--- src/rtl/loader_pkg.sv ---
// Shared types for the instruction-memory loader: FSM state encoding and the
// default number of byte lanes per written word.
package loader_pkg;

  typedef enum logic [1:0] {
    S_IDLE  = 2'd0,
    S_RECV  = 2'd1,
    S_WRITE = 2'd2,
    S_DONE  = 2'd3
  } state_t;

  localparam int N_BYTES = 4;

endpackage

--- src/rtl/byte_packer.sv ---
// Assembles a little-endian word one byte at a time; exposes the word and lane
// strobes including the byte being pushed this cycle.
module byte_packer
  import loader_pkg::*;
#(
  parameter int LAU = 8,
  parameter int NB  = N_BYTES
) (
  input  logic              clk_i,
  input  logic              rst_i,
  input  logic              clear_i,
  input  logic              push_i,
  input  logic [LAU-1:0]    byte_i,
  output logic              last_lane_o,
  output logic [NB*LAU-1:0] word_next_o,
  output logic [NB-1:0]     strb_next_o
);

  localparam int LW = (NB > 1) ? $clog2(NB) : 1;

  logic [LW-1:0]     lane;
  logic [NB*LAU-1:0] word;
  logic [NB-1:0]     strb;

  assign last_lane_o = (lane == LW'(NB - 1));

  always_comb begin
    word_next_o = word;
    strb_next_o = strb;
    if (push_i) begin
      word_next_o[lane*LAU +: LAU] = byte_i;
      strb_next_o[lane]            = 1'b1;
    end
  end

  always_ff @(posedge clk_i) begin
    if (rst_i || clear_i) begin
      lane <= '0;
      word <= '0;
      strb <= '0;
    end else if (push_i) begin
      lane <= lane + LW'(1);
      word <= word_next_o;
      strb <= strb_next_o;
    end
  end

endmodule

--- src/rtl/imem_loader.sv ---
// Streams an image byte-by-byte into word writes of instruction memory and
// holds the core in reset until the whole image has been written.
//
// state | meaning
// IDLE  | waiting for start, core held in reset
// RECV  | accepting image bytes into the packer
// WRITE | one-cycle memory write of the assembled word
// DONE  | image written, core released
module imem_loader
  import loader_pkg::*;
#(
  parameter int DATA_WIDTH = 32,
  parameter int ADDR_WIDTH = 32,
  parameter int LAU        = 8
) (
  input  logic                      clk_i,
  input  logic                      rst_i,
  input  logic                      start_i,
  input  logic [ADDR_WIDTH-1:0]     base_addr_i,
  input  logic [ADDR_WIDTH-1:0]     len_i,
  input  logic                      byte_valid_i,
  input  logic [LAU-1:0]            byte_data_i,
  output logic                      byte_ready_o,
  output logic                      we_o,
  output logic [ADDR_WIDTH-1:0]     waddr_o,
  output logic [DATA_WIDTH-1:0]     wdata_o,
  output logic [DATA_WIDTH/LAU-1:0] wstrb_o,
  output logic                      busy_o,
  output logic                      done_o,
  output logic                      core_rst_o
);

  localparam int NB = DATA_WIDTH / LAU;
  localparam int SH = $clog2(NB);

  state_t                state;
  logic [ADDR_WIDTH-1:0] base;
  logic [ADDR_WIDTH-1:0] len;
  logic [ADDR_WIDTH-1:0] byte_cnt;
  logic [ADDR_WIDTH-1:0] word_cnt;

  logic              xfer;
  logic              pk_clear;
  logic              last_lane;
  logic [NB*LAU-1:0] word_next;
  logic [NB-1:0]     strb_next;

  // byte_ready_o is only ever high while in RECV, so it alone qualifies a transfer
  assign xfer     = byte_valid_i && byte_ready_o;
  assign pk_clear = (state == S_WRITE) ||
                    (((state == S_IDLE) || (state == S_DONE)) && start_i);

  byte_packer #(
    .LAU (LAU),
    .NB  (NB)
  ) u_packer (
    .clk_i       (clk_i),
    .rst_i       (rst_i),
    .clear_i     (pk_clear),
    .push_i      (xfer),
    .byte_i      (byte_data_i),
    .last_lane_o (last_lane),
    .word_next_o (word_next),
    .strb_next_o (strb_next)
  );

  always_ff @(posedge clk_i) begin
    if (rst_i) begin
      state        <= S_IDLE;
      base         <= '0;
      len          <= '0;
      byte_cnt     <= '0;
      word_cnt     <= '0;
      byte_ready_o <= 1'b0;
      we_o         <= 1'b0;
      waddr_o      <= '0;
      wdata_o      <= '0;
      wstrb_o      <= '0;
      busy_o       <= 1'b0;
      done_o       <= 1'b0;
      core_rst_o   <= 1'b1;
    end else begin
      we_o    <= 1'b0;
      wstrb_o <= '0;
      case (state)
        S_IDLE, S_DONE: begin
          if (start_i) begin
            base     <= base_addr_i & ~ADDR_WIDTH'(NB - 1);
            len      <= len_i;
            byte_cnt <= '0;
            word_cnt <= '0;
            if (len_i == '0) begin
              state        <= S_DONE;
              byte_ready_o <= 1'b0;
              busy_o       <= 1'b0;
              done_o       <= 1'b1;
              core_rst_o   <= 1'b0;
            end else begin
              state        <= S_RECV;
              byte_ready_o <= 1'b1;
              busy_o       <= 1'b1;
              done_o       <= 1'b0;
              core_rst_o   <= 1'b1;
            end
          end
        end
        S_RECV: begin
          if (xfer) begin
            byte_cnt <= byte_cnt + ADDR_WIDTH'(1);
            if (last_lane || (byte_cnt + ADDR_WIDTH'(1) == len)) begin
              state        <= S_WRITE;
              byte_ready_o <= 1'b0;
              we_o         <= 1'b1;
              waddr_o      <= base + (word_cnt << SH);
              wdata_o      <= word_next;
              wstrb_o      <= strb_next;
            end
          end
        end
        S_WRITE: begin
          word_cnt <= word_cnt + ADDR_WIDTH'(1);
          if (byte_cnt == len) begin
            state        <= S_DONE;
            busy_o       <= 1'b0;
            done_o       <= 1'b1;
            core_rst_o   <= 1'b0;
          end else begin
            state        <= S_RECV;
            byte_ready_o <= 1'b1;
          end
        end
        default: state <= S_IDLE;
      endcase
    end
  end

endmodule

--- config.mk ---
export PLATFORM = asap7
export DESIGN_NAME = imem_loader
export DESIGN_NICKNAME = d
export VERILOG_FILES = /design/src/rtl/loader_pkg.sv /design/src/rtl/byte_packer.sv /design/src/rtl/imem_loader.sv
export SDC_FILE = /design/constraint.sdc
export NUM_CORES = 1
export LEC_CHECK = 0
export BUFFER_PORTS_ARGS = -buffer_cell BUFx2_ASAP7_75t_R
export CORE_MARGIN = 1
export CORE_UTILIZATION = 50
export CORNER = BC
export CTS_CLUSTER_DIAMETER = 30
export CTS_CLUSTER_SIZE = 10
export DETAILED_ROUTE_END_ITERATION = 8
export GPL_ROUTABILITY_DRIVEN = 0
export MAX_ROUTING_LAYER = M5
export PLACE_DENSITY = 0.69
export SLEW_MARGIN = 20
export SYNTH_ARGS = -nofsm -noshare
export SYNTH_HDL_FRONTEND = slang
export SYNTH_HIERARCHICAL = 1
export SYNTH_MINIMUM_KEEP_SIZE = 0
export SYNTH_SLANG_ARGS = --single-unit
--- constraint.sdc ---
# times in ps, capacitances in fF
create_clock -name clk_i -period 620 [get_ports clk_i]
set_clock_uncertainty 15 [all_clocks]
set_input_delay 124 -clock clk_i [delete_from_list [all_inputs] [get_ports clk_i]]
set_output_delay 124 -clock clk_i [all_outputs]
set_load 0.5 [all_outputs]
==> flow_summary.ini, run 1 <==
[drt]
ant_nets = 0
viasPerCell = 7.86
wl_per_cell_um = 2.35
drc = 0
drt_iter0_markers = 287
wl_mm = 3.98
vias = 13300
dr.pass1.iters = 6

[global_route]
use_m2_pct = 25.2
grt_max_degree = 137
use_m3_pct = 19.8
grt_util_all_layers_pct = 13.1
grt_pass1_vias = 12100
grt_overflow = 0
m4_usage_pct = 2.26
grt_pass1_wl_mm = 6.16
top_usage_layer = M2

[clocking]
ctsResizeCount = 0
clk_latency_ps = 76
root_buffer = BUFx4
path_clk_slew_ps = 12
cts_sinks = 235
cts_tree = built
cts_buffers = 27
post-cts-setup-buffers = 0
hold_buffers = 0
cts_buffer_depth = 3
htreeDepth = 1

[worst_setup_path]
worst-setup-path-type = reg -> reg
critPathRequiredTime_ps = 670
timing.rr.start = byte_cnt[0]
endpoint_kind = register
start_kind = register
crit_fanout = 64
cp_top_family = simple AND/OR/NAND/NOR gates
crit_buf_inv = 2
crit_chain = OR4x1, BUFx3, OR3x1, OR4x1, XOR2x2, OR4x1, NOR3x1, AO31x2, BUFx3, AO22x1, OA211x2, OA221x2
crit_start = byte_cnt[0]
slowest_stage = DFFHQNx1
arrival_ps = 548
max_stage_delay_ps = 63
path_common_cell = OR4x1

[yosys]
synthDistinctLibCells = 46
yosys_register_bits = 235
avgSynthCellArea_um2 = 0.129
async_flop_share_pct = 0
synthFlopType = DFFHQNx1
netlist_instances = 1489
yosysSeqAreaShare_pct = 35.6
yosysWarnings = 33
synth_area_um2 = 192

[floorplanning]
pin_count = 149
start_util_pct = 50.6
rows = 72
chipWidth_um = 21.6
core_area_um2 = 380
dieArea_um2 = 467
die_y_um = 21.6

[timing]
fmax_mhz = 2010
final.setup.tns_ps = 0
setup_slack_ps = 122
rsz0062_at_grt = false
worst_pin_slew_ps = 219
hold_violations = 0
fin_crit_ps = 498
slew_viol_final = 0
setup_viol = 0
hold_slack_ps = 22.4
fin_crit_sh_pct = 80.3
max_slew_margin_pct = 31.7

[hold_path]
min_from = done_o
hp-class = reg -> reg

[placed_design]
preCtsSetupSlack_ps = 121
dp_hpwl_mm = 2.75
numPortBuffers = 144

[layout]
layout_common_cells = DFFHQNx1, OA211x2, BUFx2
fill_cells = 2012
final_layout_size_suffix_gt1_share_pct = 43.3
seqCellArea_um2 = 68.5
layout_commonest_cell = DFFHQNx1
antenna_cells = 0
area_growth_pct = 5.41
multiInputGateArea_um2 = 107
nets = 1625

[status]
status = completed

[run]
drv_cap = 0

[power]
p_leak_nw = 141
power_density_mw_per_mm2 = 6080
ir_drop_uv = 1720
cell usage after synthesis (5+ instances only):
cell / n / area share [%]
MAJx2: 29 / 2.0
INVx1: 144 / 3.3
BUFx6f: 5 / 0.38
AO21x1: 93 / 4.2
NOR2x1: 25 / 1.1
NAND2x1: 111 / 5.0
AND4x1: 10 / 0.53
BUFx2: 103 / 3.9
AND3x1: 36 / 1.6
DFFHQNx1: 235 / 36
AOI21x1: 21 / 1.3
OR5x1: 14 / 0.85
OA22x2: 5 / 0.38
OR3x1: 82 / 3.7
OA211x2: 157 / 9.5
OAI21x1: 25 / 1.5
OR4x1: 58 / 3.1
NOR3x1: 5 / 0.42
XOR2x2: 57 / 4.8
OA21x2: 67 / 3.6
XNOR2x2: 59 / 4.9
OR2x2: 42 / 1.9
BUFx3: 6 / 0.27
AO21x2: 8 / 0.42
AND2x2: 48 / 2.2
cells by family after synthesis:
| family | count (synthesis) | share of synthesized area, % |
|---|---|---|
| AO/OA/AOI/OAI | 395 | 22.5 |
| other | 1 | 0.0227 |
| flip-flops | 235 | 35.6 |
| AND/OR/NAND/NOR | 446 | 21.6 |
| XOR/XNOR | 116 | 9.67 |
| adder cells (fa/ha/maj) | 30 | 2.09 |
| buffers and inverters | 266 | 8.50 |
layout make-up:
class,count,area share [%]
Clock buffer,28,2.44
Multi-Input combinational cell,987,53.0
Inverter,146,3.19
Clock inverter,1,0.0360
Sequential cell,235,33.8
Tap cell,144,2.07
Tie cell,2,0.0432
Timing Repair Buffer,149,5.42
flip-flops by register name (all words and copies together), names as in the netlist:
register / cells
base: 30
word_cnt: 30
u_packer/word: 32
byte_ready_o: 1
waddr_o: 30
wdata_o: 32
wstrb_o: 4
we_o: 1
core_rst_o: 1
len: 32
done_o: 1
state: 2
u_packer/strb: 4
byte_cnt: 32
u_packer/lane: 2
busy_o: 1
stage by stage:
stage          area, µm²  cells  power, mW  utilization, %
6_report             203   1692       1.23            53.3
5_1_grt              203   1692       1.26            53.3
4_1_cts              203   1692       1.24            53.3
3_5_place_dp         198   1663      0.844            52.0
3_3_place_gp         198   1663      0.843            52.0
2_1_floorplan        192   1490      0.817               -
final timing paths:
kind                                endpoint  slack [ps]  cells past startpoint
worst max-delay path            byte_ready_o         122                     12
worst min-delay path                  done_o          22                      1
worst max register to register  byte_ready_o         122                     12
worst min register to register        done_o          22                      1
per-layer routing:
layer | vias to the layer above | wire length (µm)
M1 | 5250 | -
M2 | 7262 | 1680
M3 | 668 | 1850
M4 | 122 | 341
M5 | 0 | 102
M6 | 0 | 0
M7 | - | 0
power breakdown:
| group | switching [mW] | total, mW | internal [mW] |
|---|---|---|---|
| sequential | 0.0246 | 0.626 | 0.602 |
| combinational | 0.0972 | 0.202 | 0.105 |
| clock | 0.194 | 0.404 | 0.210 |
Power figures use the tool's default switching activity.
==> run 2, diff against run 1 <==
--- a/config.mk
+++ b/config.mk
@@ -14,7 +14,7 @@
 export DETAILED_ROUTE_END_ITERATION = 8
 export GPL_ROUTABILITY_DRIVEN = 0
 export MAX_ROUTING_LAYER = M5
-export PLACE_DENSITY = 0.69
+export PLACE_DENSITY = 0.72
 export SLEW_MARGIN = 20
 export SYNTH_ARGS = -nofsm -noshare
 export SYNTH_HDL_FRONTEND = slang
==> constraint.sdc (replaced) <==
# times in ps, capacitances in fF
create_clock -name clk_i -period 440 [get_ports clk_i]
set_clock_uncertainty 15 [all_clocks]
set_input_delay 88 -clock clk_i [delete_from_list [all_inputs] [get_ports clk_i]]
set_output_delay 88 -clock clk_i [all_outputs]
set_load 0.5 [all_outputs]
==> run 2 against run 1 <==
Worst hold slack worse by 6.2 ps. Sequential share of layout area decreased by 0.44 points. Global-route usage about the same. Worst setup slack worse by 93 ps. Register-to-register slack got worse by 93 ps. Critical path depth fell by 1. Die area unchanged. Sequential cell count unchanged. Non-clock buffer count grew 29. Largest cell class unchanged. Largest power group unchanged. Highest routed layer unchanged.
==> flow_summary.ini, run 2 (synthesis results as in run 1) <==
[power]
power_mw = 1.74
ir_drop_uv = 2740
power_density_mw_per_mm2 = 8470
p_leak_nw = 145

[clocking]
htreeDepth = 1
root_buffer = BUFx4
cts_buffers = 27
hold_buffers = 0
cts_buffer_depth = 3
path_clk_slew_ps = 12
clk_latency_ps = 77
cts_tree = built
post-cts-setup-buffers = 0
ctsResizeCount = 0
cts_sinks = 235

[worst_setup_path]
worst-setup-path-type = reg -> reg
max_stage_delay_ps = 60
crit_buf_inv = 1
endpoint_kind = register
slowest_stage = OR3x1
cp_top_family = simple AND/OR/NAND/NOR gates
crit_fanout = 15
critPathRequiredTime_ps = 493
start_kind = register
arrival_ps = 464
crit_chain = OR4x1, OR3x1, OR4x1, XOR2x2, OR4x1, NOR3x1, AO31x2, BUFx3, AO22x1, OA211x2, OA221x2
crit_start = byte_cnt[3]
path_common_cell = OR4x1
timing.rr.start = byte_cnt[3]

[layout]
instances_no_fill = 1721
antenna_cells = 0
multiInputGateArea_um2 = 107
area_growth_pct = 6.82
final_layout_size_suffix_gt1_share_pct = 44.3
layout_commonest_cell = DFFHQNx1
nets = 1654
seqCellArea_um2 = 68.5
fill_cells = 1956
layout_common_cells = DFFHQNx1, OA211x2, BUFx2
fin_util_pct = 54.1

[drt]
vias = 13500
drt_iter0_markers = 341
dr.pass1.iters = 4
drc = 0
viasPerCell = 7.84
ant_nets = 0
wl_per_cell_um = 2.30
wl_mm = 3.97

[timing]
slew_viol_final = 0
final.setup.tns_ps = 0
fin_crit_ps = 411
rsz0062_at_grt = false
setup_slack_ps = 29.4
fmax_mhz = 2440
setup_viol = 0
worst_pin_slew_ps = 249
max_slew_margin_pct = 22.3
fin_crit_sh_pct = 93.3
hold_violations = 0

[global_route]
grt_max_degree = 74
grt_util_all_layers_pct = 13.1
grt_pass1_vias = 12100
grt_pass1_wl_mm = 6.17
grt_overflow = 0

[floorplanning]
rows = 72
pin_count = 149
die_y_um = 21.6
chipWidth_um = 21.6
dieArea_um2 = 467
start_util_pct = 50.6
core_area_um2 = 380

[hold_path]
hp-class = in -> reg
min_from = base_addr_i[17]

[placed_design]
numPortBuffers = 144
place_inst = 1692
dp_hpwl_mm = 2.90
preCtsSetupSlack_ps = 28.4

[status]
status = completed

[run]
drv_cap = 0
## run 2: cell count changes in the layout (fill, tap and decap cells not counted), sizes merged
cell	delta
BUF	+29
## run 2: per-stage QoR
step           hold slack, ps  instance area [µm²]
3_5_place_dp             21.5                  200
2_1_floorplan            20.2                  192
6_report                 16.2                  205
5_1_grt                  9.29                  205
3_3_place_gp             21.3                  200
4_1_cts                  11.7                  205
## run 2: final timing paths
kind | endpoint | slack, ps | cells past startpoint
worst max-delay path | byte_ready_o | 29 | 11
worst max register to register | byte_ready_o | 29 | 11
worst min register to register | done_o | 22 | 1
worst min-delay path | base[17] | 16 | 2
## run 2: cell type report
class                           instances  share of cell area [%]
Clock buffer                           28                    2.41
Tie cell                                2                  0.0426
Tap cell                              144                    2.04
Timing Repair Buffer                  178                    6.64
Inverter                              146                    3.14
Clock inverter                          1                  0.0568
Sequential cell                       235                    33.4
Multi-Input combinational cell        987                    52.3
## run 2: where the power goes
part | switching [mW] | internal (mW) | total (mW)
Combinational | 0.139 | 0.151 | 0.291
Sequential | 0.0323 | 0.848 | 0.880
Clock | 0.272 | 0.297 | 0.569
Total | 0.443 | 1.30 | 1.74
## run 2: layer usage
| metal | GRT usage, % | wire length (µm) |
|---|---|---|
| M7 | - | 0 |
| M6 | - | 0 |
| M5 | 2.07 | 130 |
| M4 | 2.18 | 332 |
| M3 | 19.8 | 1840 |
| M2 | 25.0 | 1660 |
==> run 3, diff against run 2 <==
--- a/config.mk
+++ b/config.mk
@@ -7,14 +7,14 @@
 export LEC_CHECK = 0
 export BUFFER_PORTS_ARGS = -buffer_cell BUFx2_ASAP7_75t_R
 export CORE_MARGIN = 1
-export CORE_UTILIZATION = 50
+export CORE_UTILIZATION = 35
 export CORNER = BC
 export CTS_CLUSTER_DIAMETER = 30
 export CTS_CLUSTER_SIZE = 10
 export DETAILED_ROUTE_END_ITERATION = 8
 export GPL_ROUTABILITY_DRIVEN = 0
 export MAX_ROUTING_LAYER = M5
-export PLACE_DENSITY = 0.72
+export PLACE_DENSITY = 0.54
 export SLEW_MARGIN = 20
 export SYNTH_ARGS = -nofsm -noshare
 export SYNTH_HDL_FRONTEND = slang
==> run 3 against run 2 <==
Core utilization down 15 points. Non-clock buffer count down 3. Largest cell class unchanged. Via count down 1.2%. Sequential cell count unchanged. Final area up 2.3%.
==> flow_summary.ini, run 3 (synthesis results as in run 1) <==
[status]
status = completed

[clocking]
ctsResizeCount = 0
cts_buffer_depth = 3
clk_latency_ps = 75
root_buffer = BUFx8
cts_tree = built
hold_buffers = 0
cts_sinks = 235
cts_buffers = 27
path_clk_slew_ps = 10
htreeDepth = 1
post-cts-setup-buffers = 0

[power]
power_density_mw_per_mm2 = 9940
power.internal_mw = 1.57
p_leak_nw = 149
p_clk_share_pct = 43.8
seq_power_share_pct = 42.4
swShare_pct = 24.8
ir_drop_uv = 2880
power_mw = 2.09
comb_power_share_pct = 13.8
switching_power_uw = 518

[layout]
fin_util_pct = 38.7
area_growth_pct = 9.23
layout_common_cells = DFFHQNx1, OA211x2, BUFx2
final_layout_size_suffix_gt1_share_pct = 44.2
design_area_um2 = 210
nets = 1651
seqCellArea_um2 = 68.5
layout_commonest_cell = DFFHQNx1
fill_cells = 2586
instances_no_fill = 1746
antenna_cells = 0
multiInputGateArea_um2 = 107

[floorplanning]
chipWidth_um = 25.4
start_util_pct = 35.4
die_y_um = 25.4
rows = 86
pin_count = 149
core_area_um2 = 543
dieArea_um2 = 647

[placed_design]
numPortBuffers = 144
dp_hpwl_mm = 3.07
preCtsSetupSlack_ps = 23.2
place_inst = 1717
place_area_um2 = 201

[worst_setup_path]
crit_fanout = 19
crit_buf_inv = 2
crit_chain = OR4x1, BUFx3, OR4x1, OR4x1, OR3x1, OA21x2, AND5x1, AO31x2, NAND2x2, BUFx3, OA211x2
cp_top_family = simple AND/OR/NAND/NOR gates
worst-setup-path-type = reg -> reg
ff2ff_path_depth = 11
max_stage_delay_ps = 50
start_kind = register
path_common_cell = OR4x1
cp.depth = 11
critPathRequiredTime_ps = 487
arrival_ps = 465
endpoint_kind = register
slowest_stage = OR4x1

[drt]
wl_m2_mm = 1.91
drt_iter0_markers = 326
viasPerCell = 7.63
drc = 0
wl_mm = 4.31
dr.pass1.iters = 4
ant_nets = 0
wl_m4_um = 243
vias = 13300
wl_m3_mm = 2.02
wl_per_cell_um = 2.47

[timing]
final.setup.tns_ps = 0
slew_viol_final = 0
max_slew_margin_pct = 37.2
rsz0062_at_grt = false
setup_viol = 0
fmax_mhz = 2390
fin_crit_sh_pct = 95.0
fin_crit_ps = 418
hold_slack_ps = 18.1
hold_violations = 0
setup_slack_ps = 21.8
worst_pin_slew_ps = 201

[hold_path]
hp-class = in -> reg
min_path_cells = 2

[global_route]
grt_max_degree = 56
grt_util_all_layers_pct = 10.2
grt_overflow = 0
grt_pass1_vias = 12300
grt_pass1_wl_mm = 6.61

[run]
drv_cap = 0
## run 3: worst paths after layout
kind                end  slack [ps]       startpoint
max          waddr_o[9]          22      byte_cnt[3]
min reg2reg      done_o          22           done_o
min            base[19]          18  base_addr_i[19]
max reg2reg  waddr_o[9]          22      byte_cnt[3]
## run 3: power by group through the flow
stage	sequential [mW]	combinational [mW]	clock [mW]
3_5_place_dp	0.906	0.288	0
6_report	0.885	0.289	0.914
5_1_grt	0.886	0.302	0.956
3_3_place_gp	0.906	0.287	0
2_1_floorplan	0.899	0.252	0
4_1_cts	0.886	0.289	0.929
## run 3: cell type report
cell class                 instances  area share (%)
multi-input combinational        987            51.1
sequential                       235            32.6
timing repair buffer             175            6.40
clock buffer                      28            4.12
inverter                         146            3.07
tap                              172            2.39
clock inverter                     1           0.208
tie                                2          0.0416
## run 3: routing by layer
layer  up-vias  GRT usage, %  part of all wire, %
M7           -             -                    0
M6           0             -                    0
M3         526          15.5                   47
M4         116          1.57                  5.6
M5           0          1.57                  2.9
M1        5302             -                    -
M2        7383          19.5                   44
## run 3: worst register-to-register path, stage by stage, from the launching register on
cell	delay, ps
DFFHQNx1	44
OR4x1	50
BUFx3	29
OR4x1	39
OR4x1	43
OR3x1	31
OA21x2	18
AND5x1	19
AO31x2	23
NAND2x2	29
BUFx3	33
OA211x2	33
